===== src/rtl/puf_ctrl_pkg.sv =====
// rtl/puf_ctrl_pkg.sv - shared types and helpers for the PUF response sequencer
package puf_ctrl_pkg;

  typedef enum logic [2:0] {
    ST_IDLE,
    ST_CLEAR,
    ST_RUN,
    ST_SETTLE,
    ST_SAMPLE,
    ST_DONE
  } puf_ctrl_state_t;

  localparam int CHAL_W = 3;

  function automatic int clog2(input int value);
    int r;
    r = 0;
    for (int v = value - 1; v > 0; v = v >> 1) r++;
    return r;
  endfunction

endpackage


===== src/rtl/puf_sync2.sv =====
// rtl/puf_sync2.sv - two-flop synchronizer for the asynchronous PUF output bit
module puf_sync2 (
  input  logic clk,
  input  logic rst,
  input  logic d,
  output logic q
);

  logic meta;

  always_ff @(posedge clk or negedge rst) begin
    if (!rst) begin
      meta <= 1'b0;
      q    <= 1'b0;
    end else begin
      meta <= d;
      q    <= meta;
    end
  end

endmodule


===== src/rtl/puf_resp_ctrl.sv =====
// rtl/puf_resp_ctrl.sv - sweeps challenges over a ring-oscillator PUF cell and assembles the response word
module puf_resp_ctrl
  import puf_ctrl_pkg::*;
#(
  parameter int NUM_CHAL   = 8,
  parameter int CHAL_W     = puf_ctrl_pkg::CHAL_W,
  parameter int WINDOW     = 1024,
  parameter int CLR_CYCLES = 2,
  parameter int SETTLE     = 4
) (
  input  logic                clk,
  input  logic                rst,
  input  logic                start,
  input  logic [CHAL_W-1:0]   chal_base,
  output logic                busy,
  output logic                osc_en,
  output logic                ctr_clr,
  output logic [CHAL_W-1:0]   challenge,
  input  logic                puf_bit,
  output logic [NUM_CHAL-1:0] resp,
  output logic                resp_valid,
  input  logic                resp_ready
);

  localparam int MAX_A = (WINDOW > SETTLE) ? WINDOW : SETTLE;
  localparam int MAX_D = (MAX_A > CLR_CYCLES) ? MAX_A : CLR_CYCLES;
  localparam int CNT_W = clog2(MAX_D) + 1;
  localparam int IDX_W = clog2(NUM_CHAL) + 1;

  puf_ctrl_state_t    state, state_n;
  logic [CNT_W-1:0]   cnt, cnt_load;
  logic [IDX_W-1:0]   idx, idx_inc;
  logic [CHAL_W-1:0]  base_q;
  logic               puf_bit_s;
  logic               last_idx;

  puf_sync2 u_sync (
    .clk (clk),
    .rst (rst),
    .d   (puf_bit),
    .q   (puf_bit_s)
  );

  assign last_idx = (idx == IDX_W'(NUM_CHAL - 1));
  assign idx_inc  = idx + IDX_W'(1);

  always_comb begin
    state_n = state;
    case (state)
      ST_IDLE:   if (start) state_n = ST_CLEAR;
      ST_CLEAR:  if (cnt == '0) state_n = ST_RUN;
      ST_RUN:    if (cnt == '0) state_n = ST_SETTLE;
      ST_SETTLE: if (cnt == '0) state_n = ST_SAMPLE;
      ST_SAMPLE: state_n = last_idx ? ST_DONE : ST_CLEAR;
      ST_DONE:   if (resp_ready) state_n = ST_IDLE;
      default:   state_n = ST_IDLE;
    endcase
  end

  // Counter holds remaining cycles minus one for the state being entered.
  always_comb begin
    cnt_load = '0;
    case (state_n)
      ST_CLEAR:  cnt_load = CNT_W'(CLR_CYCLES - 1);
      ST_RUN:    cnt_load = CNT_W'(WINDOW - 1);
      ST_SETTLE: cnt_load = CNT_W'(SETTLE - 1);
      default:   cnt_load = '0;
    endcase
  end

  // Outputs are decoded from the next state so they are registered yet aligned with the state.
  always_ff @(posedge clk or negedge rst) begin
    if (!rst) begin
      state      <= ST_IDLE;
      cnt        <= '0;
      busy       <= 1'b0;
      osc_en     <= 1'b0;
      ctr_clr    <= 1'b0;
      resp_valid <= 1'b0;
    end else begin
      state      <= state_n;
      busy       <= (state_n != ST_IDLE);
      osc_en     <= (state_n == ST_RUN);
      ctr_clr    <= (state_n == ST_CLEAR);
      resp_valid <= (state_n == ST_DONE);
      if (state_n != state) cnt <= cnt_load;
      else if (cnt != '0)   cnt <= cnt - CNT_W'(1);
    end
  end

  always_ff @(posedge clk or negedge rst) begin
    if (!rst) begin
      base_q    <= '0;
      idx       <= '0;
      challenge <= '0;
      resp      <= '0;
    end else if (state == ST_IDLE && start) begin
      base_q    <= chal_base;
      idx       <= '0;
      challenge <= chal_base;
      resp      <= '0;
    end else if (state == ST_SAMPLE) begin
      for (int i = 0; i < NUM_CHAL; i++) begin
        if (idx == IDX_W'(i)) resp[i] <= puf_bit_s;
      end
      if (!last_idx) begin
        idx       <= idx_inc;
        challenge <= base_q + CHAL_W'(idx_inc);
      end
    end
  end

endmodule


===== config.mk =====
export PLATFORM = asap7
export DESIGN_NAME = puf_resp_ctrl
export DESIGN_NICKNAME = d
export VERILOG_FILES = /design/src/rtl/puf_ctrl_pkg.sv /design/src/rtl/puf_sync2.sv /design/src/rtl/puf_resp_ctrl.sv
export SDC_FILE = /design/constraint.sdc
export NUM_CORES = 1
export LEC_CHECK = 0
export BUFFER_PORTS_ARGS = -buffer_cell BUFx2_ASAP7_75t_R
export CELL_PAD_IN_SITES_DETAIL_PLACEMENT = 1
export CELL_PAD_IN_SITES_GLOBAL_PLACEMENT = 2
export CORE_MARGIN = 1.2
export CORE_UTILIZATION = 35
export CORNER = BC
export DETAILED_ROUTE_END_ITERATION = 16
export PLACE_DENSITY = 0.71
export SLEW_MARGIN = 20
export SYNTH_ARGS = -nofsm -noshare
export SYNTH_HDL_FRONTEND = slang
export SYNTH_SLANG_ARGS = --single-unit

===== constraint.sdc =====
# times in ps, capacitances in fF
create_clock -name clk -period 219 [get_ports clk]
set_input_delay 21.9 -clock clk [delete_from_list [all_inputs] [get_ports clk]]
set_output_delay 21.9 -clock clk [all_outputs]
set_load 1 [all_outputs]

# Word-level counts from Yosys, hierarchy flattened
# Cells that the tools add are included.
# classes
n_reduce_logical	25
addsub	3
n_eq_ne	18
n_mux	26
# ops
op	n
$pmux W10 S3	1
$mux W3	9
$mux W11	2
$reduce_bool A2 Y1	10
$pmux W3 S6	1
$reduce_and A2 Y1	9
$eq A4 B3 Y1 const B	4
$mux W8	2
$eq A3 B2 Y1 const B	4
$mux W4	3
$logic_not A11 Y1	1
$reduce_bool A11 Y1	1
$sub A11 B1 Y11 const B	1
$eq A3 B3 Y1 const B	3
$eq A4 B2 Y1 const B	2
$mux W1	8
$eq A3 B1 Y1 const B	2
$add A4 B1 Y4 const B	1
$eq A4 B1 Y1 const B	1
$logic_not A4 Y1	1
$add A3 B3 Y3	1
$logic_not A3 Y1	1
$ne A3 B3 Y1	1
$reduce_bool A3 Y1	1
2 further kinds	2
# word_totals
output_inout_bits	15
reg_bits	38
in_bits	8
elab_cells	91

# Logic depth before layout (Yosys ltp)
# Gate-level depths: netlist of run 1.
# logic_depth
ltp_word	6
mapped_depth	8
depth_no_buf	7

# By module
# From an unflattened synthesis of run 1, not the netlist that was laid out.
# unflattened
hier_cells	214
area_unflattened_um2	31.085
# modules_own_cells
module	area_per_inst_um2	cells_per_inst	instances	seq_area_each_um2
puf_resp_ctrl	30.137	209	1	13.647
puf_sync2	0.948	5	1	0.758

# Worst setup path after synthesis of run 1
# No wires, ideal clock.
# synth_path
path_kind	register to register
from	register idx[0]
to	register challenge[2]
required_time_ps	213.1
path_stages_with_launch	9
path_slack_ps	12.9
period_less_slack_ps	206.1
arrival_time_ps	200.2
path_cell_list	DFFASRHQNx1 -> BUFx6f -> INVx1 -> OR2x2 -> FAx1 -> XNOR2x2 -> XNOR2x2 -> OR3x1 -> OA211x2
# synth_via
elab_chain_len	5
word_cells_on_any_way	8
cone_classes	add/sub: 2; eq/ne: 2; mux: 3; reduce/logical: 1
# synth_rtl
element	line_no	text
start: declaration	puf_resp_ctrl.sv:32	logic [IDX_W-1:0] idx, idx_inc;
start signal: assignment	puf_resp_ctrl.sv:107	idx <= idx_inc;
$add A4 B1 Y4	puf_resp_ctrl.sv:45	assign idx_inc = idx + IDX_W'(1);
$add A3 B3 Y3	puf_resp_ctrl.sv:108	challenge <= base_q + CHAL_W'(idx_inc);
$mux W3	puf_resp_ctrl.sv:106	if (!last_idx) begin
$mux W3	puf_resp_ctrl.sv:102	end else if (state == ST_SAMPLE) begin
$mux W3	puf_resp_ctrl.sv:97	end else if (state == ST_IDLE && start) begin
end signal: assignment	puf_resp_ctrl.sv:100	challenge <= chal_base;
end signal: assignment	puf_resp_ctrl.sv:108	
end: declaration	puf_resp_ctrl.sv:18	output logic [CHAL_W-1:0] challenge,
# Several ways; a longest one is shown, not always the timed one. The select of a mux whose other input is x is not followed.
# A chain may end at the register's enable or synchronous reset.

# Worst setup path after layout of run 1
# layout_path
from	register cnt[2]
to	register cnt[7]
# layout_via
elab_chain_len	6
word_cells_on_any_way	15
cone_classes	add/sub: 1; eq/ne: 4; mux: 7; reduce/logical: 3
# layout_rtl
element	line_no	text
start: declaration	puf_resp_ctrl.sv:31	logic [CNT_W-1:0] cnt, cnt_load;
start signal: assignment	puf_resp_ctrl.sv:86	if (state_n != state) cnt <= cnt_load;
start signal: assignment	puf_resp_ctrl.sv:87	else if (cnt != '0) cnt <= cnt - CNT_W'(1);
$logic_not A11 Y1	puf_resp_ctrl.sv:51, puf_resp_ctrl.sv:52, puf_resp_ctrl.sv:53	
$mux W3, on equally long branches	puf_resp_ctrl.sv:53, puf_resp_ctrl.sv:51, puf_resp_ctrl.sv:52	
$pmux W3 S6	puf_resp_ctrl.sv:49	case (state)
$eq A3 B2 Y1 or $eq A3 B1 Y1 (tied branches)	puf_resp_ctrl.sv:63	case (state_n)
$pmux W10 S3	puf_resp_ctrl.sv:63	
$mux W11	puf_resp_ctrl.sv:86	
# Several ways; a longest one is shown, not always the timed one. The select of a mux whose other input is x is not followed.

==> impl_metrics.yaml, run 1 <==
run_status:
  status: "complete, no violations"
setup_path:
  cp-start-kind: "flip-flop"
  crit_required_ps: 245
  critPathMaxStageDelay_ps: 51
  crit_fanout: 7
  cp_top_family: "simple AND/OR/NAND/NOR gates"
  crit_top_cell: "AND4x1"
  crit_slowest_cell: "DFFASRHQNx1"
  worstSetupPathType: "reg2reg"
  crit_path_end_kind: "flip-flop"
  worstPathCellList: "AND4x1, BUFx3, AND4x1, XNOR2x2, AO21x1, AND2x2"
  worst_ep_arrival_time_ps: 237
  worst-path-buf-inv: 1
cts:
  cts-root-buf: "BUFx2"
  cts_resized: 0
  cts.sink_count: 38
  cts_buffer_depth: 2
  cts_max_level: 2
  cts.reportedPaths.clkPinSlew_ps: 26
  insertion_delay_ps: 39
  numCtsBuffers: 5
  cts_setup_buffers: 0
  cts_tree: "built"
logic_synthesis:
  synthCells: 213
  ys_seq_elements: 38
  ys_seq_area_share_pct: 45.7
  yosys.area_share.xor_xnor_pct: 4.62
  synth_compound_area_share_pct: 18.3
  ys_async_sr_fraction_pct: 100
  synthFlopType: "DFFASRHQNx1"
  synthAdderAreaFrac_pct: 0.647
  synth_area_leaders: "DFFASRHQNx1 (46%), OA211x2 (5.2%), NAND2x1 (5.0%), INVx1 (3.9%), OA21x2 (3.9%)"
  synthSimpleGateAreaFrac_pct: 23.4
  synth.avg_cell_area_sq_um: 0.148
  synth_comb_area_leader: "simple AND/OR/NAND/NOR gates"
  synth_top_cells_by_count: "DFFASRHQNx1 (38), INVx1 (28), NAND2x1 (18)"
  synth_warnings: 1
  synth_area_sq_um: 31.5
  synth.distinct_cells: 35
  yosysTopAreaCell: "DFFASRHQNx1"
  yosysMostFrequentCell: "DFFASRHQNx1"
  synth_top_area_share_pct: 45.7
die:
  io_pins: 23
  rows: 34
  core_sq_um: 86.8
  die_x_um: 11.9
  dieArea_sq_um: 141
  start_util_pct: 36.4
  die_y_um: 11.9
sta:
  finalCritPeriodShare_pct: 96.4
  clock_skew_ps: 3.89
  finalSetupViolCount: 0
  slew_violations: 0
  hold_violations: 0
  tns_ps: 0
  rsz0062_at_grt: "false"
  period_needed_ps: 211
  slew-limit-headroom_pct: 60.9
  worst_pin_slew_ps: 125
  fmax_mhz: 4730
global_routing:
  grt_overflow: 0
  grt_pass1_vias: 1937
  grt_usage_pct: 5.20
  grt_max_degree: 39
  grt_pass1_wl_um: 930
cells_and_area:
  n_fill_cell: 562
  utilization_pct: 44.3
  drive_above_1_share_pct: 37.0
  antenna_cells: 0
  fin_nets: 300
  area_delta_synth_final_pct: 21.8
  final_cell_count_no_fill: 360
routing:
  ant_nets: 0
  first_pass_iters: 3
  routed_via_density: 5.72
  vias: 2060
  drc: 0
  drt-total-wl_um: 570
  avgRoutedWirePerCell_um: 1.58
  drt-initial-drc-count: 41
placed_design:
  dp.cells: 346
  gp_congestion: 0.595
  numPortBuffers: 22
  dpl.hpwl_um: 424
min_path:
  min_path_type: "in2async"
power_and_ir_drop:
  ir_drop_uv: 3100
  leakagePower_uw: 0.0225
  p_per_area_nw_per_um2: 9510
flow_run:
  maxCapViolations: 0
power breakdown:
| part | internal [uW] | switching [uW] |
|---|---|---|
| combinational | 4.32 | 14.8 |
| sequential | 172 | 0.195 |
| clock | 87.9 | 86.1 |
cell families (layout without fill, tap and decap cells):
family	Yosys count	in the layout
AO/OA/AOI/OAI	51	51
XOR/XNOR	9	9
adder cells (fa/ha/maj)	1	1
buffers and inverters	37	79
flip-flops	38	38
other	1	38
AND/OR/NAND/NOR	76	76
final timing paths:
kind	endpoint	slack [ps]	startpoint	cells after the start
setup / recovery	cnt[7]	8	cnt[2]	6
hold / removal	base_q[0]	2	rst	1
setup reg to reg	cnt[7]	8	cnt[2]	6
hold reg to reg	u_sync.q	31	u_sync.meta	1
max in group asynchronous	cnt[5]	190	rst	1
min in group clk	base_q[2]	5	chal_base[2]	3
metrics by stage:
step                area (sq um)  worst slack, ps  hold WS, ps  total power [uW]
detailed placement          37.1             13.8         23.1               195
finish                      38.4             7.78         1.74               365
global placement            37.1             16.5         23.0               195
CTS                         38.3             7.65        0.984               370
floorplan                   33.2             12.9         5.00               185
global route                38.4             2.60         2.93               379
state kept, by name, indices dropped and copies added (netlist names), 3 cells and up:
name and count:
cnt 11, idx 4, state 3, challenge 3, base_q 3, resp 8
cell type report:
type | count | area, sq um | share of cell area [%]
sequential | 38 | 14.4 | 37.5
timing repair buffer | 43 | 3.47 | 9.04
multi-input combinational | 137 | 14.8 | 38.6
tap | 68 | 1.98 | 5.16
inverter | 28 | 1.22 | 3.19
clock buffer | 8 | 0.846 | 2.20
tie | 38 | 1.66 | 4.33
cell usage in the layout (no fill, tap or decap), types with 9 or more instances in the layout:
master and instances:
AND2x2 9, AND3x1 10, AO21x1 10, BUFx2 34, BUFx3 13, DFFASRHQNx1 38, INVx1 28, NAND2x1 18
OA211x2 14, OA21x2 12, OR3x1 13, TIEHIx1 38
worst register-to-register path, stage delays in order (launching register included):
cell         delay [ps]
DFFASRHQNx1          51
AND4x1               47
BUFx3                24
AND4x1               27
XNOR2x2              23
AO21x1               13
AND2x2               14
layer usage:
metal | GRT usage [%] | vias to the layer above | routed length (um)
M6 | 0 | 0 | 0
M2 | 13.0 | 1163 | 267
M1 | - | 827 | -
M3 | 9.15 | 57 | 245
M7 | 0 | - | 0
M5 | 1.58 | 0 | 15
M4 | 1.96 | 13 | 42
what timing repair did:
item	4_1_cts	5_1_grt
hold buffers	5	1
hold endpoints to repair	7	1
endpoints found under the setup margin	0	0
No activity file was read; power rests on OpenSTA's default activity.
==> run 2, diff against run 1 <==
--- a/config.mk
+++ b/config.mk
@@ -9,10 +9,11 @@
 export CELL_PAD_IN_SITES_DETAIL_PLACEMENT = 1
 export CELL_PAD_IN_SITES_GLOBAL_PLACEMENT = 2
 export CORE_MARGIN = 1.2
-export CORE_UTILIZATION = 35
+export CORE_UTILIZATION = 25
 export CORNER = BC
 export DETAILED_ROUTE_END_ITERATION = 16
-export PLACE_DENSITY = 0.71
+export GPL_TIMING_DRIVEN = 0
+export PLACE_DENSITY = 0.54
 export SLEW_MARGIN = 20
 export SYNTH_ARGS = -nofsm -noshare
 export SYNTH_HDL_FRONTEND = slang
==> impl_metrics.yaml, run 2 (synthesized netlist as in run 1, its figures left out) <==
routing:
  avgRoutedWirePerCell_um: 1.71
  wl_m2_um: 311
  ant_nets: 0
  first_pass_iters: 3
  m3_length_um: 271
  wl_m4_um: 29
  drc: 0
  routed_via_density: 5.51
  vias: 2026
  drt-initial-drc-count: 47
  drt-total-wl_um: 629
cts:
  cts.sink_count: 38
  numCtsBuffers: 5
  cts_tree: "built"
  cts_buffer_depth: 2
  cts.reportedPaths.clkPinSlew_ps: 18
  cts-root-buf: "BUFx4"
  cts_max_level: 2
  cts_setup_buffers: 0
  insertion_delay_ps: 42
cells_and_area:
  n_fill_cell: 690
  largest_reg_flops: 11
  final_area_sq_um: 38.6
  biggestRegsByFlops: "cnt (11), resp (8), idx (4)"
  regMostFlops: "cnt"
  final_cell_count_no_fill: 368
  fin_nets: 294
  layout_common_cells: "DFFASRHQNx1 (38), TIEHIx1 (38), BUFx2 (31), INVx1 (27), NAND2x1 (18)"
  antenna_cells: 0
  area_delta_synth_final_pct: 22.4
  drive_above_1_share_pct: 36.0
placed_design:
  dp.cells: 354
  gp_congestion: 0.521
  dpl.hpwl_um: 455
  numPortBuffers: 22
  dpl-instance-area_sq_um: 37.1
power_and_ir_drop:
  ir_drop_uv: 3090
  p_per_area_nw_per_um2: 10200
  leakagePower_uw: 0.0221
  power_uw: 393
global_routing:
  grt_pass1_vias: 1940
  grt_usage_pct: 4.38
  grt_overflow: 0
  grt_pass1_wl_um: 1010
  grt_max_degree: 39
die:
  dieArea_sq_um: 186
  die_y_um: 13.6
  core_sq_um: 124
  die_x_um: 13.6
  io_pins: 23
  rows: 41
  start_util_pct: 25.5
setup_path:
  endpoint: "challenge[2]"
  crit_path_end_kind: "flip-flop"
  worst_ep_arrival_time_ps: 250
  r2r_slack_ps: 7
  critPathMaxStageDelay_ps: 59
  worstPathCellList: "XNOR2x2, FAx1, XNOR2x2, XNOR2x2, OR3x1, OA211x2"
  worst-path-buf-inv: 0
  r2r-start: "idx[1]"
  startpoint: "idx[1]"
  cp-start-kind: "flip-flop"
  worstSetupPathType: "reg2reg"
  crit_top_cell: "XNOR2x2"
  reg2reg_depth: 6
  crit_required_ps: 257
  r2r-end: "challenge[2]"
  cp.depth: 6
  crit_fanout: 6
  crit_slowest_cell: "DFFASRHQNx1"
  cp_top_family: "XOR/XNOR gates"
sta:
  clock_skew_ps: 2.48
  finalCritPeriodShare_pct: 96.9
  fmax_mhz: 4710
  slew_violations: 0
  tns_ps: 0
  worst_pin_slew_ps: 127
  rsz0062_at_grt: "false"
  finalSetupViolCount: 0
  period_needed_ps: 212
  hold_violations: 0
  slew-limit-headroom_pct: 60.3
min_path:
  min_path_type: "in2async"
flow_run:
  maxCapViolations: 0
run_status:
  status: "complete, no violations"
## run 2: cell types whose count changed in the layout (fill, tap and decap cells not counted), sizes merged
cell / before / now
BUF: 51 / 45
## run 2: metal layers
layer  vias up  part of all wire, %  track usage [%]
M7           -                    0                0
M6           0                    0                0
M5           0                  2.7             1.35
M4          13                  4.6             1.48
M3          47                   43             7.32
M2        1150                   49             11.5
M1         816                    -                -
## run 2: worst min path at each step
stage	slack [ps]	cells past startpoint	end	start
floorplan	5	0	base_q[0]	rst
global placement	23	1	u_sync.meta	puf_bit
detailed placement	23	1	u_sync.meta	puf_bit
CTS	4	3	base_q[2]	chal_base[2]
global route	3	3	base_q[2]	chal_base[2]
finish	3	1	osc_en	rst
## run 2: report_power, final
group / internal [uW] / leakage (uW) / total (uW) / switching (uW)
clock network: 112 / 0.000805 / 201 / 89.1
registers: 173 / 0.00423 / 173 / 0.193
logic: 4.32 / 0.0171 / 19.1 / 14.7
## run 2: area by class of cell
cell class | count | area, sq um | area share, %
tie | 38 | 1.66 | 4.31
clock buffer | 8 | 0.991 | 2.57
sequential | 38 | 14.4 | 37.3
multi-input combinational | 137 | 14.8 | 38.4
inverter | 28 | 1.24 | 3.21
tap | 82 | 2.39 | 6.20
timing repair buffer | 28 | 2.04 | 5.29
buffer | 9 | 1.05 | 2.72
## run 2: worst reg2reg max path, stage delays in order, from the launching register on
cell         delay [ps]
DFFASRHQNx1          59
XNOR2x2              35
FAx1                 18
XNOR2x2              26
XNOR2x2              24
OR3x1                20
OA211x2              26
## run 2: repair_timing
action                                 CTS  global route
resized for setup                        0             1
setup endpoints to repair                0             1
hold buffers                             6             0
endpoints found under the hold margin    7             0
## run 2: through the flow
stage / setup slack (ps) / hold slack, ps / utilization [%]
CTS: 0.594 / 3.52 / 31.2
detailed placement: 4.37 / 23.1 / 30.0
floorplan: 12.9 / 5.00 / -
finish: 6.79 / 2.55 / 31.2
global placement: 4.48 / 23.0 / 30.0
global route: 1.73 / 3.05 / 31.2
==> run 3, diff against run 2 <==
--- a/config.mk
+++ b/config.mk
@@ -11,9 +11,10 @@
 export CORE_MARGIN = 1.2
 export CORE_UTILIZATION = 25
 export CORNER = BC
+export CTS_CLUSTER_DIAMETER = 40
 export DETAILED_ROUTE_END_ITERATION = 16
 export GPL_TIMING_DRIVEN = 0
-export PLACE_DENSITY = 0.54
+export PLACE_DENSITY = 0.63
 export SLEW_MARGIN = 20
 export SYNTH_ARGS = -nofsm -noshare
 export SYNTH_HDL_FRONTEND = slang
==> impl_metrics.yaml, run 3 (synthesized netlist as in run 1, its figures left out) <==
global_routing:
  grt_pass1_wl_um: 988
  grt_usage_pct: 4.29
  grt_overflow: 0
  grt_max_degree: 39
  grt_pass1_vias: 1984
placed_design:
  numPortBuffers: 22
  gp_congestion: 0.520
  dpl.hpwl_um: 446
setup_path:
  r2r-start: "idx[1]"
  crit_fanout: 6
  cp-start-kind: "flip-flop"
  crit_required_ps: 257
  startpoint: "idx[1]"
  worst_ep_arrival_time_ps: 250
  worstSetupPathType: "reg2reg"
  crit_path_end_kind: "flip-flop"
cells_and_area:
  largest_reg_flops: 11
  layout_common_cells: "DFFASRHQNx1 (38), TIEHIx1 (38), BUFx2 (30), INVx1 (27), NAND2x1 (18)"
  biggestRegsByFlops: "cnt (11), resp (8), idx (4)"
  n_fill_cell: 702
  fin_nets: 294
  antenna_cells: 0
  regMostFlops: "cnt"
  drive_above_1_share_pct: 35.6
  area_delta_synth_final_pct: 21.4
cts:
  cts.reportedPaths.clkPinSlew_ps: 16
  cts_setup_buffers: 0
  cts.sink_count: 38
  cts-root-buf: "BUFx4"
  insertion_delay_ps: 41
  cts_tree: "built"
  cts_buffer_depth: 2
  numCtsBuffers: 5
  cts_max_level: 2
run_status:
  status: "complete, no violations"
sta:
  finalCritPeriodShare_pct: 96.6
  period_needed_ps: 212
  slew_violations: 0
  slew-limit-headroom_pct: 61.5
  finalSetupViolCount: 0
  fmax_mhz: 4730
  tns_ps: 0
  rsz0062_at_grt: "false"
  hold_violations: 0
  holdWs_ps: 3.78
  clock_skew_ps: 2.52
  worst_pin_slew_ps: 123
power_and_ir_drop:
  leakagePower_uw: 0.0218
  p_per_area_nw_per_um2: 9120
  power_uw: 349
  ir_drop_uv: 3220
routing:
  wl_m4_um: 35
  vias: 2056
  wl_m2_um: 268
  m3_length_um: 283
  drt-initial-drc-count: 52
  first_pass_iters: 4
  ant_nets: 0
  drt-total-wl_um: 604
  avgRoutedWirePerCell_um: 1.65
  routed_via_density: 5.62
  drc: 0
die:
  die_x_um: 13.6
  die_y_um: 13.6
  core_sq_um: 124
  start_util_pct: 25.5
  rows: 41
  io_pins: 23
  dieArea_sq_um: 186
min_path:
  min_path_type: "in2async"
flow_run:
  maxCapViolations: 0
run 3: metal layers:
layer	part of all wire, %	GRT usage, %
M2	44	9.90
M3	47	8.19
M4	5.8	1.35
M5	2.8	1.60
M6	0	0
M7	0	0
run 3: final timing paths:
check	endpoint	cells past startpoint	slack (ps)
max reg2reg	challenge[2]	6	7
max	challenge[2]	6	7
max in group asynchronous	challenge[0]	1	195
min	state[1]	1	4
min reg2reg	u_sync.q	1	32
min in group clk	base_q[2]	3	4
run 3: timing repair:
action,4_1_cts,5_1_grt
endpoints found under the setup margin,0,1
gates resized for setup,0,1
hold buffers,5,1
hold endpoints to repair,7,1
run 3: layout make-up:
cell class                      instances  area, sq um  area share (%)
Tap cell                               82         2.39            6.25
Sequential cell                        38         14.4            37.6
Inverter                               28         1.24            3.24
Clock buffer                            6        0.685            1.79
Tie cell                               38         1.66            4.34
Multi-Input combinational cell        137         14.8            38.7
Buffer                                  9         1.05            2.74
Timing Repair Buffer                   28         2.04            5.33
run 3: through the flow:
step / setup WS, ps / instance area [sq um] / utilization [%] / cells
6_report: 7.48 / 38.3 / 30.9 / 366
4_1_cts: 1.83 / 38.2 / 30.9 / 365
3_5_place_dp: 3.54 / 37.1 / 30.0 / 354
3_3_place_gp: 4.92 / 37.1 / 30.0 / 354
2_1_floorplan: 12.9 / 33.2 / - / 250
5_1_grt: 1.10 / 38.3 / 30.9 / 366
run 3: power by group:
group,internal (uW),switching [uW]
clock,75.3,81.6
combinational,4.32,14.7
sequential,173,0.202
run 3: worst max-delay path: stages, from the launching register on:
cell	delay, ps
DFFASRHQNx1	59
XNOR2x2	35
FAx1	19
XNOR2x2	26
XNOR2x2	24
OR3x1	20
OA211x2	25
